Note: the PDK is modified. The flow below ran on IHP SG13G2 with a modified .lib file, in which the cells' delays, pin capacitances and power were randomly rescaled. The results are therefore not those of the original IHP SG13G2. The other PDK files (.lef, .gds, wire RC) are unchanged.

--- src/rtl/mac_pkg.sv ---
// ============================================================================
// Module : mac_pkg
// Brief  : Shared helpers and types for the mac_stream multiply-accumulate slice.
// Rev    : 1.0  initial release
// ============================================================================
`default_nettype none

package mac_pkg;

    // Products are carried at this fixed width, sign- or zero-extended.
    // OUT_W must not exceed it.
    localparam int MAC_PROD_MAX_W = 64;

    function automatic int mac_clog2(input int value);
        int r;
        r = 0;
        while ((1 << r) < value) begin
            r = r + 1;
        end
        return r;
    endfunction

    function automatic int mac_out_w(input int data_w, input int acc_len);
        return 2 * data_w + mac_clog2(acc_len);
    endfunction

    typedef struct packed {
        logic [MAC_PROD_MAX_W-1:0] prod;
        logic                      valid;
    } mac_stage_t;

endpackage

`default_nettype wire

--- src/rtl/mac_pair_fifo.sv ---
// ============================================================================
// Module : mac_pair_fifo
// Brief  : Per-channel operand buffer with registered ready and no fall-through.
// Rev    : 1.0  initial release
// ============================================================================
`default_nettype none

module mac_pair_fifo
    import mac_pkg::*;
#(
    parameter int WIDTH = 4,
    parameter int DEPTH = 4
) (
    input  logic             clk,
    input  logic             reset,
    input  logic [WIDTH-1:0] push_data,
    input  logic             push_valid,
    input  logic             pop,
    output logic [WIDTH-1:0] head,
    output logic             empty,
    output logic             ready
);

    localparam int AW = mac_clog2(DEPTH);
    localparam logic [AW:0] FULL_COUNT = (AW + 1)'(DEPTH);

    logic [WIDTH-1:0] mem [DEPTH];
    logic [AW-1:0]    wr_ptr;
    logic [AW-1:0]    rd_ptr;
    logic [AW:0]      count;
    logic [AW:0]      count_next;
    logic             push;
    logic             full;

    assign push  = push_valid & ready;
    assign empty = (count == '0);
    assign full  = (count == FULL_COUNT);
    assign head  = mem[rd_ptr];

    always_comb begin
        count_next = count;
        if (push && !pop) begin
            count_next = count + 1'b1;
        end else if (pop && !push) begin
            count_next = count - 1'b1;
        end
    end

    // A slot freed from full is advertised one edge later, so ready is
    // guaranteed low for every cycle the buffer is full.
    always_ff @(posedge clk or posedge reset) begin
        if (reset) begin
            wr_ptr <= '0;
            rd_ptr <= '0;
            count  <= '0;
            ready  <= 1'b1;
        end else begin
            if (push) begin
                wr_ptr <= wr_ptr + 1'b1;
            end
            if (pop) begin
                rd_ptr <= rd_ptr + 1'b1;
            end
            count <= count_next;
            ready <= !full && (count_next != FULL_COUNT);
        end
    end

    always_ff @(posedge clk) begin
        if (push) begin
            mem[wr_ptr] <= push_data;
        end
    end

endmodule

`default_nettype wire

--- src/rtl/mac_stream.sv ---
// ============================================================================
// Module : mac_stream
// Brief  : Paired-stream multiply-accumulate, one result per ACC_LEN pairs.
//          MAC_SIGNED_EN selects two's-complement operands (default unsigned).
// Rev    : 1.0  initial release
// ============================================================================
`default_nettype none

module mac_stream
    import mac_pkg::*;
#(
    parameter  int DATA_W    = 4,
    parameter  int ACC_LEN   = 8,
    parameter  int BUF_DEPTH = 4,
    localparam int OUT_W     = mac_out_w(DATA_W, ACC_LEN)
) (
    input  logic              clk,
    input  logic              reset,
    input  logic [DATA_W-1:0] in_a,
    input  logic              in_valid_a,
    output logic              in_ready_a,
    input  logic [DATA_W-1:0] in_b,
    input  logic              in_valid_b,
    output logic              in_ready_b,
    output logic [OUT_W-1:0]  mac_out,
    output logic              out_valid,
    output logic              overflow
);

    localparam int              CNT_W = mac_clog2(ACC_LEN);
    localparam logic [CNT_W-1:0] LAST = CNT_W'(ACC_LEN - 1);

    logic [DATA_W-1:0]         head_a;
    logic [DATA_W-1:0]         head_b;
    logic                      empty_a;
    logic                      empty_b;
    logic                      pop;
    logic [2*DATA_W-1:0]       a_ext;
    logic [2*DATA_W-1:0]       b_ext;
    logic [2*DATA_W-1:0]       prod_raw;
    logic [MAC_PROD_MAX_W-1:0] prod_ext;
    mac_stage_t                stage;
    logic [OUT_W-1:0]          acc;
    logic [OUT_W-1:0]          acc_sum;
    logic [CNT_W-1:0]          cnt;

    mac_pair_fifo #(.WIDTH(DATA_W), .DEPTH(BUF_DEPTH)) u_fifo_a (
        .clk        (clk),
        .reset      (reset),
        .push_data  (in_a),
        .push_valid (in_valid_a),
        .pop        (pop),
        .head       (head_a),
        .empty      (empty_a),
        .ready      (in_ready_a)
    );

    mac_pair_fifo #(.WIDTH(DATA_W), .DEPTH(BUF_DEPTH)) u_fifo_b (
        .clk        (clk),
        .reset      (reset),
        .push_data  (in_b),
        .push_valid (in_valid_b),
        .pop        (pop),
        .head       (head_b),
        .empty      (empty_b),
        .ready      (in_ready_b)
    );

    assign pop = ~empty_a & ~empty_b;

    // The low 2*DATA_W bits of the product are identical for signed and
    // unsigned operands once extended; only the extension differs.
`ifdef MAC_SIGNED_EN
    assign a_ext    = {{DATA_W{head_a[DATA_W-1]}}, head_a};
    assign b_ext    = {{DATA_W{head_b[DATA_W-1]}}, head_b};
    assign prod_raw = a_ext * b_ext;
    assign prod_ext = MAC_PROD_MAX_W'($signed(prod_raw));
`else
    assign a_ext    = {{DATA_W{1'b0}}, head_a};
    assign b_ext    = {{DATA_W{1'b0}}, head_b};
    assign prod_raw = a_ext * b_ext;
    assign prod_ext = MAC_PROD_MAX_W'(prod_raw);
`endif

    always_ff @(posedge clk or posedge reset) begin
        if (reset) begin
            stage <= '0;
        end else begin
            stage.valid <= pop;
            stage.prod  <= prod_ext;
        end
    end

    assign acc_sum = acc + OUT_W'(stage.prod);

    // The last product of a group loads the result and clears the
    // accumulator in the same edge, so groups run back to back.
    always_ff @(posedge clk or posedge reset) begin
        if (reset) begin
            acc       <= '0;
            cnt       <= '0;
            mac_out   <= '0;
            out_valid <= 1'b0;
        end else begin
            out_valid <= 1'b0;
            if (stage.valid) begin
                if (cnt == LAST) begin
                    mac_out   <= acc_sum;
                    out_valid <= 1'b1;
                    acc       <= '0;
                    cnt       <= '0;
                end else begin
                    acc <= acc_sum;
                    cnt <= cnt + 1'b1;
                end
            end
        end
    end

    always_ff @(posedge clk or posedge reset) begin
        if (reset) begin
            overflow <= 1'b0;
        end else if ((in_valid_a && !in_ready_a) || (in_valid_b && !in_ready_b)) begin
            overflow <= 1'b1;
        end
    end

endmodule

`default_nettype wire

--- config.mk ---
export PLATFORM = ihp-sg13g2
export DESIGN_NAME = mac_stream
export DESIGN_NICKNAME = d
export VERILOG_FILES = /design/src/rtl/mac_pkg.sv /design/src/rtl/mac_pair_fifo.sv /design/src/rtl/mac_stream.sv
export SDC_FILE = /design/constraint.sdc
export NUM_CORES = 1
export LEC_CHECK = 0
export BUFFER_PORTS_ARGS = -buffer_cell sg13g2_buf_4
export CORE_UTILIZATION = 55
export DETAILED_ROUTE_END_ITERATION = 7
export GPL_TIMING_DRIVEN = 0
export LIB_FILES = /design/modified/sg13g2_stdcell_typ_1p20V_25C.lib
export PLACE_DENSITY_LB_ADDON = 0.25
export SLEW_MARGIN = 25
export SYNTH_ARGS = -nofsm -noshare
export SYNTH_HDL_FRONTEND = slang
export SYNTH_SLANG_ARGS = --single-unit
--- constraint.sdc ---
create_clock -name clk -period 2.2 [get_ports clk]
set_input_delay 0.44 -clock clk [delete_from_list [all_inputs] [get_ports clk]]
set_output_delay 0.44 -clock clk [all_outputs]
set_load 0.02 [all_outputs]
--- ihp-sg13g2_excerpts/config.mk ---
# From ihp-sg13g2/config.mk (excerpt)
# A value set with ?= is a default, which the design's own settings replace.
export DONT_USE_CELLS += \
sg13g2_lgcp_1 \
sg13g2_sighold \
sg13g2_slgcp_1 \
sg13g2_dfrbp_2
export MIN_ROUTING_LAYER    ?= Metal2
export MAX_ROUTING_LAYER    ?= Metal5
--- ihp-sg13g2_excerpts/tech.lef ---
# From ihp-sg13g2/lef/sg13g2_tech.lef (excerpt)
LAYER Metal1
  TYPE ROUTING ;
  DIRECTION HORIZONTAL ;
  PITCH 0.42 ;
  WIDTH 0.16 ;
END Metal1
LAYER Metal2
  TYPE ROUTING ;
  DIRECTION VERTICAL ;
  PITCH 0.48 ;
  WIDTH 0.20 ;
END Metal2
LAYER Metal3
  TYPE ROUTING ;
  DIRECTION HORIZONTAL ;
  PITCH 0.42 ;
  WIDTH 0.20 ;
END Metal3
LAYER Metal4
  TYPE ROUTING ;
  DIRECTION VERTICAL ;
  PITCH 0.48 ;
  WIDTH 0.20 ;
END Metal4
LAYER Metal5
  TYPE ROUTING ;
  DIRECTION HORIZONTAL ;
  PITCH 0.42 ;
  WIDTH 0.20 ;
END Metal5
# From ihp-sg13g2/lef/sg13g2_stdcell.lef (excerpt)
SITE CoreSite
  CLASS CORE ;
  SIZE 0.48 BY 3.78 ;
END CoreSite
--- ihp-sg13g2_excerpts/setRC.tcl ---
# From ihp-sg13g2/setRC.tcl (excerpt)
# Resistance in kohm and capacitance in pF, per um of wire. Final timing uses extracted values instead.
set_layer_rc -layer Metal2 -resistance 2.53519E-03 -capacitance 1.69121E-04
set_layer_rc -layer Metal3 -resistance 1.54329E-03 -capacitance 1.82832E-04
set_layer_rc -layer Metal4 -resistance 6.31424E-04 -capacitance 1.66454E-04
set_layer_rc -layer Metal5 -resistance 6.84051E-04 -capacitance 8.57431E-05
set_wire_rc -signal -resistance 2.07259E-03 -capacitance 1.73072E-04
set_wire_rc -clock -resistance 2.48603E-03 -capacitance 1.44812E-04
--- ihp-sg13g2_excerpts/modified/cells.lib ---
/* Modified .lib (not the original IHP SG13G2 values) */
/* An excerpt, not the whole library; the values are the modified ones that the flow read. It holds,
   for a selection of cell families, the type with the most instances after synthesis of the first
   run. Some cells of the worst setup path after synthesis of the first run are included. Delay
   tables are given for some arcs of that path, cut to the rows and columns near its slews and
   loads. Of an arc's conditions, only those that set its delay on the path are kept. Further tables
   are examples, with their first few index points only. Everything else is left out. */
/* /design/modified/sg13g2_stdcell_typ_1p20V_25C.lib (modified) */
library (sg13g2_stdcell_typ_1p20V_25C) {
  delay_model : table_lookup;
  capacitive_load_unit (1,pf);
  leakage_power_unit : "1pW";
  time_unit : "1ns";
  voltage_unit : "1V";
  nom_voltage : 1.2;
  power_lut_template (POWER_7x7ds1) {
    variable_1 : input_transition_time;
    variable_2 : total_output_net_capacitance;
  }
  lu_table_template (TIMING_DELAY_7x7ds1) {
    variable_1 : input_net_transition;
    variable_2 : total_output_net_capacitance;
  }
  power_lut_template (passive_POWER_7x1ds1) {
    variable_1 : input_transition_time;
  }
  cell (sg13g2_a21oi_1) {
    area : 9.072;
    cell_leakage_power : 121.346;
    pin (Y) {
      direction : "output";
      function : "!((A1*A2)+B1)";
      max_capacitance : 0.3;
      timing () {
        related_pin : "A1";
        timing_sense : negative_unate;
        timing_type : combinational;
        cell_rise (TIMING_DELAY_7x7ds1) {
          index_1 ("0.0186, 0.0966, 0.174");
          index_2 ("0.001, 0.0234");
          values ( \
            "0.0591069, 0.225166", \
            "0.0915362, 0.266064", \
            "0.109288, 0.30045" \
          );
        }
      }
    }
    pin (A1) {
      direction : "input";
      capacitance : 0.00262211;
    }
    pin (A2) {
      direction : "input";
      capacitance : 0.00265306;
    }
    pin (B1) {
      direction : "input";
      capacitance : 0.00250411;
    }
  }
  cell (sg13g2_and2_1) {
    area : 9.072;
    cell_leakage_power : 101.831;
    pin (X) {
      direction : "output";
      function : "(A*B)";
      max_capacitance : 0.3;
      timing () {
        related_pin : "A";
        timing_sense : positive_unate;
        timing_type : combinational;
        cell_rise (TIMING_DELAY_7x7ds1) {
          index_1 ("0.0186, 0.0966");
          index_2 ("0.001, 0.0234, 0.039");
          values ( \
            "0.0676235, 0.137784, 0.182361", \
            "0.100457, 0.17161, 0.216109" \
          );
        }
      }
    }
    pin (A) {
      direction : "input";
      capacitance : 0.00284767;
    }
    pin (B) {
      direction : "input";
      capacitance : 0.00284045;
    }
  }
  cell (sg13g2_buf_1) {
    area : 7.2576;
    cell_leakage_power : 120.246;
    pin (X) {
      direction : "output";
      function : "A";
      max_capacitance : 0.3;
    }
    pin (A) {
      direction : "input";
      capacitance : 0.00187861;
    }
  }
  cell (sg13g2_buf_8) {
    area : 23.5872;
    pin (X) {
      direction : "output";
      function : "A";
      max_capacitance : 2.4;
      timing () {
        related_pin : "A";
        timing_sense : positive_unate;
        timing_type : combinational;
        cell_rise (TIMING_DELAY_7x7ds1) {
          index_1 ("0.0186, 0.0966");
          index_2 ("0.001, 0.1872");
          values ( \
            "0.0564291, 0.129998", \
            "0.0946153, 0.169372" \
          );
        }
      }
    }
    pin (A) {
      direction : "input";
      capacitance : 0.0071096;
    }
  }
  cell (sg13g2_dfrbpq_1) {
    area : 48.9888;
    cell_leakage_power : 561.568;
    pin (Q) {
      direction : "output";
      function : "IQ";
      max_capacitance : 0.3;
      timing () {
        related_pin : "CLK";
        timing_sense : non_unate;
        timing_type : rising_edge;
        cell_rise (TIMING_DELAY_7x7ds1) {
          index_1 ("0.0186, 0.0966, 0.174");
          index_2 ("0.001, 0.0234");
          values ( \
            "0.168817, 0.23928", \
            "0.209394, 0.280478", \
            "0.237116, 0.30807" \
          );
        }
      }
    }
    pin (CLK) {
      direction : "input";
      capacitance : 0.00240962;
      internal_power () {
        rise_power (passive_POWER_7x1ds1) {
          index_1 ("0.0186, 0.0966");
          values ( \
            "0.0113782, 0.0109803" \
          );
        }
      }
    }
    pin (D) {
      direction : "input";
      capacitance : 0.00123507;
    }
    pin (RESET_B) {
      direction : "input";
      capacitance : 0.00442539;
    }
    ff (IQ,IQN) {
      clear : "RESET_B'";
      clocked_on : "CLK";
      next_state : "D";
    }
  }
  cell (sg13g2_inv_1) {
    area : 5.4432;
    cell_leakage_power : 59.223;
    pin (Y) {
      direction : "output";
      function : "!(A)";
      max_capacitance : 0.3;
      timing () {
        related_pin : "A";
        timing_sense : negative_unate;
        timing_type : combinational;
        cell_rise (TIMING_DELAY_7x7ds1) {
          index_1 ("0.0186, 0.0966, 0.174");
          index_2 ("0.001, 0.0234");
          values ( \
            "0.0294075, 0.121403", \
            "0.0569618, 0.182152", \
            "0.0707268, 0.230273" \
          );
        }
      }
    }
    pin (A) {
      direction : "input";
      capacitance : 0.00283878;
    }
  }
  cell (sg13g2_mux2_1) {
    area : 18.144;
    cell_leakage_power : 152.73;
    pin (X) {
      direction : "output";
      function : "(!S*A0)+(S*A1)";
      max_capacitance : 0.3;
      internal_power () {
        related_pin : "S";
        rise_power (POWER_7x7ds1) {
          index_1 ("0.0186, 0.0966, 0.174");
          index_2 ("0.001, 0.0234");
          values ( \
            "0.0136152, 0.0141861", \
            "0.0134781, 0.0140201", \
            "0.0134313, 0.0138671" \
          );
        }
      }
    }
    pin (A0) {
      direction : "input";
      capacitance : 0.00294738;
    }
    pin (A1) {
      direction : "input";
      capacitance : 0.00305769;
    }
    pin (S) {
      direction : "input";
      capacitance : 0.00535333;
    }
  }
  cell (sg13g2_mux4_1) {
    area : 38.1024;
    pin (X) {
      direction : "output";
      function : "(A0*(!S0*!S1))+(A1*(S0*!S1))+(A2*(!S0*S1))+(A3*(S0*S1))";
      max_capacitance : 0.3;
      timing () {
        related_pin : "S0";
        timing_sense : negative_unate;
        timing_type : combinational;
        when : "(A2 * !A3 * S1)";
        cell_fall (TIMING_DELAY_7x7ds1) {
          index_1 ("0.0186, 0.0966, 0.174");
          index_2 ("0.001, 0.0234");
          values ( \
            "0.20068, 0.284052", \
            "0.241461, 0.324688", \
            "0.267476, 0.350612" \
          );
        }
      }
    }
    pin (A0) {
      direction : "input";
      capacitance : 0.00294934;
    }
    pin (A1) {
      direction : "input";
      capacitance : 0.00292532;
    }
    pin (A2) {
      direction : "input";
      capacitance : 0.00294791;
    }
    pin (A3) {
      direction : "input";
      capacitance : 0.00301338;
    }
    pin (S0) {
      direction : "input";
      capacitance : 0.00874371;
    }
    pin (S1) {
      direction : "input";
      capacitance : 0.00531913;
    }
  }
  cell (sg13g2_nand2_1) {
    area : 7.2576;
    cell_leakage_power : 95.8698;
    pin (Y) {
      direction : "output";
      function : "!(A*B)";
      max_capacitance : 0.3;
    }
    pin (A) {
      direction : "input";
      capacitance : 0.0034054;
    }
    pin (B) {
      direction : "input";
      capacitance : 0.00351418;
    }
  }
  cell (sg13g2_nand2_2) {
    area : 10.8864;
    pin (Y) {
      direction : "output";
      function : "!(A*B)";
      max_capacitance : 0.6;
      timing () {
        related_pin : "B";
        timing_sense : negative_unate;
        timing_type : combinational;
        cell_rise (TIMING_DELAY_7x7ds1) {
          index_1 ("0.0186, 0.0966");
          index_2 ("0.001, 0.0468, 0.078");
          values ( \
            "0.029043, 0.106583, 0.157865", \
            "0.0575518, 0.157535, 0.210382" \
          );
        }
      }
    }
    pin (A) {
      direction : "input";
      capacitance : 0.00659811;
    }
    pin (B) {
      direction : "input";
      capacitance : 0.00674149;
    }
  }
  cell (sg13g2_nor2_1) {
    area : 7.2576;
    cell_leakage_power : 90.3866;
    pin (Y) {
      direction : "output";
      function : "!(A+B)";
      max_capacitance : 0.3;
      timing () {
        related_pin : "A";
        timing_sense : negative_unate;
        timing_type : combinational;
        cell_rise (TIMING_DELAY_7x7ds1) {
          index_1 ("0.0186, 0.0966, 0.174");
          index_2 ("0.001, 0.0234, 0.039");
          values ( \
            "0.0717309, 0.295688, 0.44921", \
            "0.112194, 0.348908, 0.502947", \
            "0.13418, 0.395345, 0.551348" \
          );
        }
      }
    }
    pin (A) {
      direction : "input";
      capacitance : 0.00291905;
    }
    pin (B) {
      direction : "input";
      capacitance : 0.0028023;
    }
  }
  cell (sg13g2_o21ai_1) {
    area : 9.072;
    cell_leakage_power : 106.378;
    pin (Y) {
      direction : "output";
      function : "!((A1+A2)*B1)";
      max_capacitance : 0.3;
      timing () {
        related_pin : "A1";
        timing_sense : negative_unate;
        timing_type : combinational;
        cell_rise (TIMING_DELAY_7x7ds1) {
          index_1 ("0.0186, 0.0966");
          index_2 ("0.001, 0.0234");
          values ( \
            "0.0675099, 0.225863", \
            "0.0963018, 0.258592" \
          );
        }
      }
    }
    pin (A1) {
      direction : "input";
      capacitance : 0.00424815;
    }
    pin (A2) {
      direction : "input";
      capacitance : 0.00420916;
    }
    pin (B1) {
      direction : "input";
      capacitance : 0.00404413;
    }
  }
  cell (sg13g2_or3_1) {
    area : 12.7008;
    cell_leakage_power : 81.6884;
    pin (X) {
      direction : "output";
      function : "(A+B+C)";
      max_capacitance : 0.3;
      timing () {
        related_pin : "A";
        timing_sense : positive_unate;
        timing_type : combinational;
        cell_rise (TIMING_DELAY_7x7ds1) {
          index_1 ("0.0186, 0.0966, 0.174");
          index_2 ("0.001, 0.0234, 0.039");
          values ( \
            "0.0619741, 0.126909, 0.168871", \
            "0.101224, 0.166538, 0.208461", \
            "0.127909, 0.194271, 0.236158" \
          );
        }
      }
    }
    pin (A) {
      direction : "input";
      capacitance : 0.00324279;
    }
    pin (B) {
      direction : "input";
      capacitance : 0.00315954;
    }
    pin (C) {
      direction : "input";
      capacitance : 0.00300385;
    }
  }
  cell (sg13g2_tiehi) {
    area : 7.2576;
    cell_leakage_power : 42.9689;
    pin (L_HI) {
      direction : "output";
      function : "1";
    }
  }
  cell (sg13g2_xnor2_1) {
    area : 14.5152;
    cell_leakage_power : 251.249;
    pin (Y) {
      direction : "output";
      function : "!(A^B)";
      max_capacitance : 0.3;
      timing () {
        related_pin : "A";
        timing_sense : positive_unate;
        timing_type : combinational;
        when : "B";
        cell_rise (TIMING_DELAY_7x7ds1) {
          index_1 ("0.0186, 0.0966, 0.174, 0.3294");
          index_2 ("0.001, 0.0234");
          values ( \
            "0.110846, 0.214173", \
            "0.157943, 0.262767", \
            "0.19016, 0.296672", \
            "0.236723, 0.346601" \
          );
        }
      }
      timing () {
        related_pin : "A";
        timing_sense : non_unate;
        timing_type : combinational;
        cell_rise (TIMING_DELAY_7x7ds1) {
          index_1 ("0.0186, 0.0966, 0.174, 0.3294");
          index_2 ("0.001, 0.0234, 0.039");
          values ( \
            "0.0826821, 0.283351, 0.420047", \
            "0.124545, 0.332246, 0.469496", \
            "0.150552, 0.374478, 0.512913", \
            "0.185258, 0.449178, 0.596506" \
          );
        }
      }
      internal_power () {
        related_pin : "B";
        rise_power (POWER_7x7ds1) {
          index_1 ("0.0186, 0.0966");
          index_2 ("0.001, 0.0234, 0.039");
          values ( \
            "0.00779557, 0.00776317, 0.00758631", \
            "0.00746512, 0.00761962, 0.00758207" \
          );
        }
      }
    }
    pin (A) {
      direction : "input";
      capacitance : 0.00545314;
    }
    pin (B) {
      direction : "input";
      capacitance : 0.00493566;
    }
  }
}
# results with the modified .lib
Use of the excerpt's cells after synthesis of the first run
- cells by type (cell type ; count ; total area (um^2)):
    dfrbpq_1 ; 84 ; 4115.1
    nand2_1 ; 44 ; 319.3
    o21ai_1 ; 40 ; 362.9
    mux2_1 ; 36 ; 653.2
    xnor2_1 ; 29 ; 420.9
    buf_1 ; 28 ; 203.2
    nor2_1 ; 25 ; 181.4
    inv_1 ; 19 ; 103.4
    a21oi_1 ; 16 ; 145.2
    and2_1 ; 9 ; 81.6
    mux4_1 ; 8 ; 304.8
    or3_1 ; 5 ; 63.5
    buf_8 ; 2 ; 47.2
    nand2_2 ; 1 ; 10.9
    tiehi ; 1 ; 7.3
    types not in the excerpt (15) ; 106 ; 1189.9
    total ; 453 ; 8209.8

Worst setup path after synthesis of the first run, arc by arc
Ideal clock, no wire load.
- path kind: register -> register
- launch clock arrival: 0.0000 ns
- arc by arc (cell type ; timing arc ; edge in and out ; slew at the input (ns) ; load capacitance (pF) ; cell delay (ns) ; arrival at the output (ns)):
    dfrbpq_1 ; CLK->Q ; rise->rise ; 0.0000 ; 0.0072 ; 0.1787 ; 0.1787
    buf_8 ; A->X ; rise->rise ; 0.0444 ; 0.0508 ; 0.0888 ; 0.2675
    mux4_1 ; S0->X ; rise->fall ; 0.0398 ; 0.0021 ; 0.2160 ; 0.4835
    buf_2 ; A->X ; fall->fall ; 0.0370 ; 0.0215 ; 0.0982 ; 0.5817
    nand2_2 ; B->Y ; fall->rise ; 0.0462 ; 0.0196 ; 0.0738 ; 0.6555
    xnor2_1 ; A->Y ; rise->rise ; 0.0731 ; 0.0055 ; 0.1647 ; 0.8202
    xnor2_1 ; A->Y ; rise->rise ; 0.1268 ; 0.0189 ; 0.3058 ; 1.1260
    xor2_1 ; A->X ; rise->rise ; 0.2861 ; 0.0050 ; 0.2788 ; 1.4048
    xnor2_1 ; B->Y ; rise->rise ; 0.1438 ; 0.0050 ; 0.1908 ; 1.5956
    xnor2_1 ; B->Y ; rise->rise ; 0.1375 ; 0.0012 ; 0.1707 ; 1.7663
- arrival time: 1.7663 ns
- data required time: 2.0492 ns
- setup slack: 0.2829 ns

# results with the modified .lib
==> metrics.txt, run 1 <==
Post-Syn Area per Cell 18.1 um2; average wire per standard cell 22.0 um; DRC viols 0; GRT overflow 0; area delta synth->final 17.4%; CTS Buf Count 17; Setup Skew 3.98 ps; CP required 2360 ps; core area 0.0143 mm2; GRT Util Overall 7.09%; Worst Hold Depth 2; Root Driver buf_4; htree depth 4; Cell Rows 31; Hold Vio Cnt, Final 0; outcome finished with violations; # Max-Cap Violations 0; fin crit share 98.1%; Die Ht 157 um; top cells by count, synth dfrbpq_1, nand2_1, o21ai_1; final setup violation count 0; worst r2r path cells 12; Ys Warns 1; WHS 312 ps; CP Launch Type flip-flop; Cell Area, Synth 0.00821 mm2; top cells by area, synth dfrbpq_1, mux2_1, xnor2_1, o21ai_1, nand2_1; worst skew pair latency 310 ps; Reg2Reg Setup Slack 40 ps; Crit Path Class flip-flop to flip-flop; leading cell type by number of instances after synthesis dfrbpq_1; max-slew violations 0; library cells used by synthesis 30; Metal4 WL 443 um; die width 157 um; Worst path depth 12; slowest cell on the critical path a221oi_1; initial antenna violation count 0; setup_tns 0 ps; WL Metal3 5050 um; failing checks fanout limit; sequential area share after synthesis 50.1%; CP cell instances buf_8, mux4_1, buf_2, buf_2, buf_4, a22oi_1, a221oi_1, a22oi_1, buf_2, a221oi_1, nor2_2, xor2_1; hold path endpoint mac_out[2]; HP Start mac_out[2]; DP Area 0.00896 mm2; clock-pin slew on the worst setup and hold paths 30 ps; Worst Hold Class flip-flop to flip-flop; Final min period 2160 ps; largest net degree at the start of global routing 17; # diodes 0; die area 0.0247 mm2; Worst Path Max Fanout 8; Final HPWL DP 9310 um; CP Data Arrival Time 2320 ps; Setup crit end kind flip-flop; Tap Cells 0; CP delay by family, top compound AO/OA/AOI/OAI gates; Finished Cell Area 0.00964 mm2; DRT Pass-1 Iters 4; Synth Instances 453; 1st-iter DRT viols 206; Core Util, Final 67.4%; worst r2r src u_fifo_b.rd_ptr[0]; Max Clk Rate 0.463 GHz; IO Port Bufs 26; Fillers 658; post-synth top area cell dfrbpq_1; first-pass GRT wire length 20,300 um; RePlAce Congestion 0.469; Layout Nets 577; I/O pins 27; CTS tree built; initial core utilization 57.5%; CP peak stage delay 220 ps; vias in the first global route 3,425; clk sinks 84; via count 3,430; pins over their fanout limit 1; layout cell share with drive strength beyond 1 13.4%; Worst slew margin 68.4%; ys flop type dfrbpq_1; routed vias/inst 5.97; Metal2 WL 7160 um; WL final 12,600 um; worst slew pin tran 792 ps; Antenna Violating Nets Remaining 0; Reg-to-Reg End stage[7]; Synth Register Bits 84; Buf/Inv on CP 5; CP dominant cell by count buf_2; CTS Buffer Depth 2; top-area cell type share of the netlist area 50.1%
-- per-stage QoR --
stage / instances / setup WS [ps]
final: 575 / 42.1
after detailed placement: 530 / -149
after CTS: 563 / 0.487
after global placement: 510 / -115
after global routing: 575 / -57.1
after floorplan: 484 / 283
-- repair_timing --
| item | 4_1_cts | 5_1_grt |
|---|---|---|
| hold buffers | 0 | 0 |
| pin swaps | 5 | 13 |
| setup endpoints to repair | 3 | 3 |
| resized for setup | 5 | 20 |
| setup buffers | 4 | 12 |
-- flip-flops by register name (all words and copies together), names as in the netlist --
register,count
acc,11
cnt,3
mac_out,11
out_valid,1
overflow,1
stage,9
u_fifo_a.count,3
u_fifo_a.mem,16
u_fifo_a.rd_ptr,2
u_fifo_a.ready,1
u_fifo_a.wr_ptr,2
u_fifo_b.count,3
u_fifo_b.mem,16
u_fifo_b.rd_ptr,2
u_fifo_b.ready,1
u_fifo_b.wr_ptr,2
-- per-layer routing --
metal	track usage, %	share of wire [%]
Metal5	0	0
Metal2	18.9	57
Metal3	10.3	40
Metal4	0.129	3.5
-- worst reg2reg max path: stages (launching register included) --
cell and delay, ps:
dfrbpq_1 190, buf_8 90, mux4_1 210, buf_2 120, buf_2 110, buf_4 120
a22oi_1 120, a221oi_1 200, a22oi_1 120, buf_2 130, a221oi_1 220, nor2_2 180
xor2_1 190
-- kinds of logic (layout without fill, tap and decap cells) --
group           Yosys count  after routing  synth area share, %
mux                      44             44                 11.7
compound gates           83             83                 10.2
simple gates            139            139                 14.9
xor+xnor                 43             43                 7.60
buf+inv                  59            150                 5.41
flops                    84             84                 50.1
other cells               1             32               0.0884
-- cell type report --
type / instances / area (um2) / area share, %
Tie cell: 32 / 232 / 2.41
Clock inverter: 12 / 65.3 / 0.678
Inverter: 19 / 103 / 1.07
Sequential cell: 84 / 4120 / 42.7
Timing Repair Buffer: 63 / 702 / 7.29
Clock buffer: 17 / 392 / 4.07
Multi-Input combinational cell: 309 / 3680 / 38.2
Buffer: 39 / 343 / 3.56
-- layout by cell type (no fill, tap or decap), types with 6 or more instances in the layout --
cell	synthesis	layout
nand3b_1	10	10
a21o_1	13	13
nor2b_1	6	6
a21oi_1	16	14
buf_4	0	30
tiehi	1	32
nand2_1	44	41
buf_2	10	16
nand3_1	8	8
nor3_1	14	12
and2_1	9	9
inv_1	19	31
xnor2_1	29	29
buf_8	2	20
dfrbpq_1	84	84
xor2_1	14	14
nor2_1	25	24
o21ai_1	40	40
mux2_1	36	36
a22oi_1	10	10
buf_1	28	53
mux4_1	8	8
-- how the worst max path moves through the flow --
stage,startpoint,end,slack [ps]
final,u_fifo_b.rd_ptr[0],stage[7],40
after global routing,u_fifo_a.rd_ptr[0],stage[7],-60
after CTS,u_fifo_b.rd_ptr[0],stage[7],0.5
after detailed placement,u_fifo_b.rd_ptr[0],stage[7],-150
after global placement,reset,mac_out[4],-120
after floorplan,u_fifo_b.rd_ptr[0],stage[5],280
Power of run 1 is not shown: default switching activity piles up to over one toggle a cycle in this logic, so the estimate is an artifact.
==> run 2, diff against run 1 <==
--- a/config.mk
+++ b/config.mk
@@ -6,7 +6,9 @@
 export NUM_CORES = 1
 export LEC_CHECK = 0
 export BUFFER_PORTS_ARGS = -buffer_cell sg13g2_buf_4
-export CORE_UTILIZATION = 55
+export CELL_PAD_IN_SITES_DETAIL_PLACEMENT = 0
+export CELL_PAD_IN_SITES_GLOBAL_PLACEMENT = 1
+export CORE_UTILIZATION = 54
 export DETAILED_ROUTE_END_ITERATION = 7
 export GPL_TIMING_DRIVEN = 0
 export LIB_FILES = /design/modified/sg13g2_stdcell_typ_1p20V_25C.lib
==> constraint.sdc (replaced) <==
create_clock -name clk -period 2.7 [get_ports clk]
set_input_delay 0.54 -clock clk [delete_from_list [all_inputs] [get_ports clk]]
set_output_delay 0.54 -clock clk [all_outputs]
set_load 0.1 [all_outputs]
# results with the modified .lib
==> run 2 against run 1 <==
  * The run still ends with fanout limit unresolved
  * Flip-flop and latch count is the same
  * Clock-buffer cell count unchanged
  * Register-to-register slack improved by 340 ps
  * Via count is 4.5% lower
  * Final area shrank 2.2%
  * Cell count decreased by 2.6%
  * Routed wire length shrank 5.3%
  * Maximum frequency fell by 7.0%
  * Non-clock buffer count shrank 15
  * Highest routed layer unchanged
==> metrics.txt, run 2 (synthesis gave the netlist of run 1 again) <==
first-pass GRT wire length 20,500 um (was 20,300 um); Internal Power 4.56 mW; WL final 12,000 um (was 12,600 um); Cell Rows 32 (was 31); Root Driver buf_4 (unchanged); leak pwr 326 nW; Antenna Violating Nets Remaining 0 (unchanged); CP required 2850 ps (was 2360 ps); Hold Vio Cnt, Final 0 (unchanged); GRT Util Overall 7.05% (was 7.09%); DRC viols 0 (unchanged); vias in the first global route 3,491 (was 3,425); WHS 312 ps (about the same); commonest non-fill, non-tap cells in the layout dfrbpq_1, buf_1, nand2_1 (unchanged); Layout Nets 562 (was 577); I/O pins 27 (unchanged); average wire per standard cell 21.4 um (was 22.0 um); fin crit share 85.9% (was 98.1%); worst r2r src u_fifo_b.rd_ptr[0] (unchanged); worst skew pair latency 310 ps (about the same); failing checks fanout limit (unchanged); Metal2 WL 6840 um (was 7160 um); PD cells 706 mW/mm2; most common cell after layout, fill and taps aside dfrbpq_1 (unchanged); Tap Cells 0 (unchanged); RSZ-0062 raised after global routing false; Setup crit end kind flip-flop (unchanged); Psw 2.09 mW; IO Port Bufs 26 (unchanged); # diodes 0 (unchanged); setup_tns 0 ps (unchanged); RePlAce Congestion 0.468 (was 0.469); Core Util, Final 63.4% (was 67.4%); die width 158 um (was 157 um); CTS tree built (unchanged); core area 0.0149 mm2 (was 0.0143 mm2); DRT Pass-1 Iters 4 (unchanged); pins over their fanout limit 1 (unchanged); Post-CTS Setup Inserts 0 (was 4); outcome finished with violations (unchanged); WL Metal3 4950 um (was 5050 um); DP Area 0.00896 mm2 (unchanged); CP Launch Type flip-flop (unchanged); 1st-iter DRT viols 214 (was 206); final setup violation count 0 (unchanged); biggest regs u_fifo_a.mem (16), u_fifo_b.mem (16) (unchanged); clk sinks 84 (unchanged); initial core utilization 55.2% (was 57.5%); GRT overflow 0 (unchanged); Worst Path Max Fanout 8 (unchanged); part of the power in the clock network 11.5%; max-slew violations 0 (unchanged); Power Total 6.65 mW; Seq pwr share 41.3%; cts hold-fix bufs 0 (unchanged); Max Clk Rate 0.431 GHz (was 0.463 GHz); HP Start mac_out[0] (was mac_out[2]); via count 3,274 (was 3,430); clock-pin slew on the worst setup and hold paths 30 ps (about the same); Finished Cell Area 0.00942 mm2 (was 0.00964 mm2); die area 0.0251 mm2 (was 0.0247 mm2); Reg2Reg Setup Slack 380 ps (was 40 ps); routed vias/inst 5.85 (was 5.97); layout cell share with drive strength beyond 1 10.4% (was 13.4%); Crit Path Class flip-flop to flip-flop (unchanged); Worst slew margin 69.2% (was 68.4%); CTS Buf Count 17 (unchanged); CTS Buffer Depth 2 (unchanged); Final min period 2320 ps (was 2160 ps); worst slew pin tran 772 ps (was 792 ps); Metal4 WL 190 um (was 443 um); Setup Skew 5.75 ps (was 3.98 ps); Worst Hold Class flip-flop to flip-flop (unchanged); Reg-to-Reg End stage[7] (unchanged); IR drop worst, VDD 0.0179 V; CP Data Arrival Time 2470 ps (was 2320 ps); largest net degree at the start of global routing 17 (unchanged); Worst Hold Depth 2 (unchanged); Combinational Power Share 47.2%; worst r2r path cells 11 (was 12); Post-CTS Resized 0 (was 5); Switching Fraction 31.4%; Die Ht 158 um (was 157 um); area delta synth->final 14.8% (was 17.4%); initial antenna violation count 0 (unchanged); htree depth 4 (unchanged); hold path endpoint mac_out[0] (was mac_out[2]); Final HPWL DP 9310 um (about the same); # Max-Cap Violations 0 (unchanged)
run 2: cell types whose count changed in the layout (fill, tap and decap cells not counted), moves of 3 or more:
| cell | change |
|---|---|
| buf_2 | -6 |
| buf_1 | -4 |
| buf_4 | -3 |
| nand2_1 | +3 |
| nand2_2 | -3 |
run 2: cell type report:
cell class	count	area [um2]
multi-input combinational	309	3640
clock buffer	17	392
clock inverter	12	65.3
sequential	84	4120
tie	32	232
buffer	40	341
timing repair buffer	47	530
fill	766	5440
inverter	19	103
run 2: power by group through the flow:
stage	Sequential [mW]	Combinational (mW)	Clock (mW)
floorplan	2.92	2.37	0
global placement	2.76	3.01	0
detailed placement	2.76	3.14	0
CTS	2.75	3.15	0.782
global route	2.78	3.46	0.838
finish	2.74	3.14	0.765
run 2: how the worst max path moves through the flow:
stage | startpoint | depth (start not counted) | slack, ps | to
2_1_floorplan | reset | 1 | 780 | acc[0]
3_3_place_gp | reset | 2 | 180 | acc[5]
3_5_place_dp | u_fifo_b.rd_ptr[1] | 12 | 370 | stage[7]
4_1_cts | u_fifo_b.rd_ptr[1] | 12 | 360 | stage[7]
5_1_grt | u_fifo_b.rd_ptr[1] | 11 | 90 | stage[7]
6_report | u_fifo_b.rd_ptr[0] | 11 | 380 | stage[7]
run 2: critical path, cell delays in order (launching register included):
cell,delay (ps)
dfrbpq_1,190
buf_8,90
mux4_1,200
buf_2,110
buf_2,100
buf_1,160
nor2_1,130
nor3_1,250
nand3_1,260
nor3_1,300
nor2_2,170
xor2_1,210
run 2: per-stage QoR:
step | cells | worst slack, ps
global route | 560 | 88.6
finish | 560 | 380
global placement | 510 | 179
detailed placement | 530 | 369
CTS | 559 | 358
floorplan | 484 | 781
run 2: layer usage:
layer | share of wire (%) | vias to the layer above | track usage, %
Metal5 | 0 | - | 0
Metal4 | 1.6 | 0 | 0
Metal3 | 41 | 48 | 10.4
Metal2 | 57 | 1441 | 18.7
Metal1 | - | 1785 | -
Power figures use the tool's default switching activity.
==> run 3, diff against run 2 <==
--- a/config.mk
+++ b/config.mk
@@ -8,7 +8,7 @@
 export BUFFER_PORTS_ARGS = -buffer_cell sg13g2_buf_4
 export CELL_PAD_IN_SITES_DETAIL_PLACEMENT = 0
 export CELL_PAD_IN_SITES_GLOBAL_PLACEMENT = 1
-export CORE_UTILIZATION = 54
+export CORE_UTILIZATION = 45
 export DETAILED_ROUTE_END_ITERATION = 7
 export GPL_TIMING_DRIVEN = 0
 export LIB_FILES = /design/modified/sg13g2_stdcell_typ_1p20V_25C.lib
# results with the modified .lib
==> run 3 against run 2 <==
  * The flow still finishes with violations (fanout limit)
  * Clock skew grew 3.2 ps
  * Non-clock buffer count unchanged
  * Register-to-register slack hardly changed
  * Flip-flop and latch count unchanged
  * Power is 0.32% higher
==> metrics.txt, run 3 (synthesis gave the netlist of run 1 again) <==
routed vias/inst 5.89 (was 5.85); most common cell after layout, fill and taps aside dfrbpq_1 (unchanged); GRT overflow 0 (unchanged); # Max-Cap Violations 0 (unchanged); Die Ht 170 um (was 158 um); Worst slew margin 68.8% (was 69.2%); GRT Util Overall 6.21% (was 7.05%); Final min period 2330 ps (was 2320 ps); final setup violation count 0 (unchanged); largest net degree at the start of global routing 17 (unchanged); Cell Rows 35 (was 32); Worst Hold Depth 2 (unchanged); setup_tns 0 ps (unchanged); I/O pins 27 (unchanged); cts hold-fix bufs 0 (unchanged); Setup Skew 8.94 ps (was 5.75 ps); Setup crit end kind flip-flop (unchanged); worst slew pin tran 782 ps (was 772 ps); HP Start mac_out[9] (was mac_out[0]); IR drop worst, VDD 0.00619 V (was 0.0179 V); Crit Path Class flip-flop to flip-flop (unchanged); Metal4 GRT Util 0% (unchanged); DRC viols 0 (unchanged); worst skew pair latency 310 ps (about the same); Tap Cells 0 (unchanged); fin worst setup slack 374 ps (was 380 ps); 1st-iter DRT viols 169 (was 214); DRT Pass-1 Iters 4 (unchanged); worst r2r src u_fifo_a.rd_ptr[1] (was u_fifo_b.rd_ptr[0]); layout cell share with drive strength beyond 1 10.4% (unchanged); Worst Hold Class flip-flop to flip-flop (unchanged); IO Port Bufs 26 (unchanged); RSZ-0062 raised after global routing false (unchanged); area delta synth->final 14.8% (unchanged); DP Worst Slack 398 ps (was 369 ps); WL final 12,400 um (was 12,000 um); hold path endpoint mac_out[9] (was mac_out[0]); core area 0.0178 mm2 (was 0.0149 mm2); Metal2 track demand over resource 16.2% (was 18.7%); Post-CTS Setup Inserts 0 (unchanged); RePlAce Congestion 0.467 (was 0.468); Reg-to-Reg End stage[7] (unchanged); PD cells 708 mW/mm2 (was 706 mW/mm2); CTS tree built (unchanged); CTS Buffer Depth 2 (unchanged); clock-pin slew on the worst setup and hold paths 30 ps (about the same); Post-CTS Resized 0 (unchanged); htree depth 4 (unchanged); initial core utilization 46.2% (was 55.2%); die area 0.0289 mm2 (was 0.0251 mm2); outcome finished with violations (unchanged); first-pass GRT wire length 20,700 um (was 20,500 um); Worst Path Max Fanout 8 (unchanged); Metal3 Usage GRT 9.39% (was 10.4%); max-slew violations 0 (unchanged); commonest non-fill, non-tap cells in the layout dfrbpq_1, buf_1, nand2_1 (unchanged); initial antenna violation count 0 (unchanged); average wire per standard cell 22.2 um (was 21.4 um); die width 170 um (was 158 um); Core Util, Final 53.0% (was 63.4%); CP Launch Type flip-flop (unchanged); failing checks fanout limit (unchanged); Root Driver buf_4 (unchanged); biggest regs u_fifo_a.mem (16), u_fifo_b.mem (16) (unchanged); fin crit share 86.1% (was 85.9%); Inst Count DP 531 (was 530); Max Clk Rate 0.430 GHz (was 0.431 GHz); Hold Vio Cnt, Final 0 (unchanged); leak pwr 465 nW (was 326 nW); CP required 2860 ps (was 2850 ps); clk sinks 84 (unchanged); Layout Nets 562 (unchanged); Final HPWL DP 9480 um (was 9310 um); CP Data Arrival Time 2490 ps (was 2470 ps); CTS Buf Count 17 (unchanged); Antenna Violating Nets Remaining 0 (unchanged); GR peak layer Metal2 (unchanged); Finished Layout Cells 560 (unchanged); via count 3,297 (was 3,274); vias in the first global route 3,376 (was 3,491); # diodes 0 (unchanged); Reg2Reg Setup Slack 370 ps (was 380 ps); worst r2r path cells 11 (unchanged); pins over their fanout limit 1 (unchanged)
==> run 3: cell counts in the layout (fill, tap and decap cells not counted) <==
No cell type changed its count.
==> run 3: how the worst max path moves through the flow <==
stage,start,to,slack [ps],cells after the start
after global placement,reset,mac_out[9],170,2
after detailed placement,u_fifo_b.rd_ptr[1],stage[7],400,11
after CTS,u_fifo_b.rd_ptr[1],stage[7],380,11
after global routing,u_fifo_a.rd_ptr[1],stage[5],150,10
final,u_fifo_a.rd_ptr[1],stage[7],370,11
after floorplan,reset,acc[0],780,1
==> run 3: final cells by class <==
cell class                 count  area [um2]
multi-input combinational    309        3640
timing repair buffer          47         530
tie                           32         232
buffer                        40         341
clock inverter                12        65.3
sequential                    84        4120
inverter                      19         103
fill                         959        8360
clock buffer                  17         392
==> run 3: layer usage <==
metal | wire length (um) | part of all wire, % | up-vias
Metal3 | 5320 | 43 | 47
Metal5 | 0 | 0 | -
Metal1 | - | - | 1784
Metal2 | 6860 | 55 | 1466
Metal4 | 260 | 2.1 | 0
==> run 3: power breakdown <==
part           internal [mW]  total [mW]  switching [mW]
sequential              2.58        2.74           0.160
clock                  0.463       0.769           0.306
combinational           1.52        3.16            1.64
total                   4.56        6.67            2.11
==> run 3: per-stage QoR <==
step | hold WS [ps] | power (mW) | area, um2
5_1_grt | 327 | 7.11 | 9420
4_1_cts | 319 | 6.71 | 9420
6_report | 313 | 6.67 | 9420
2_1_floorplan | 319 | 5.29 | 8440
3_5_place_dp | 307 | 5.92 | 8960
3_3_place_gp | 303 | 5.81 | 8810
==> run 3: worst max-delay path, stage by stage (launching register included) <==
cell and delay (ps):
dfrbpq_1 180, buf_1 170, mux4_1 190, buf_2 100, buf_1 140, nand2_1 130, a21oi_1 120, nor3_1 250
nand3_1 260, nor3_1 300, nor2_2 170, xor2_1 180
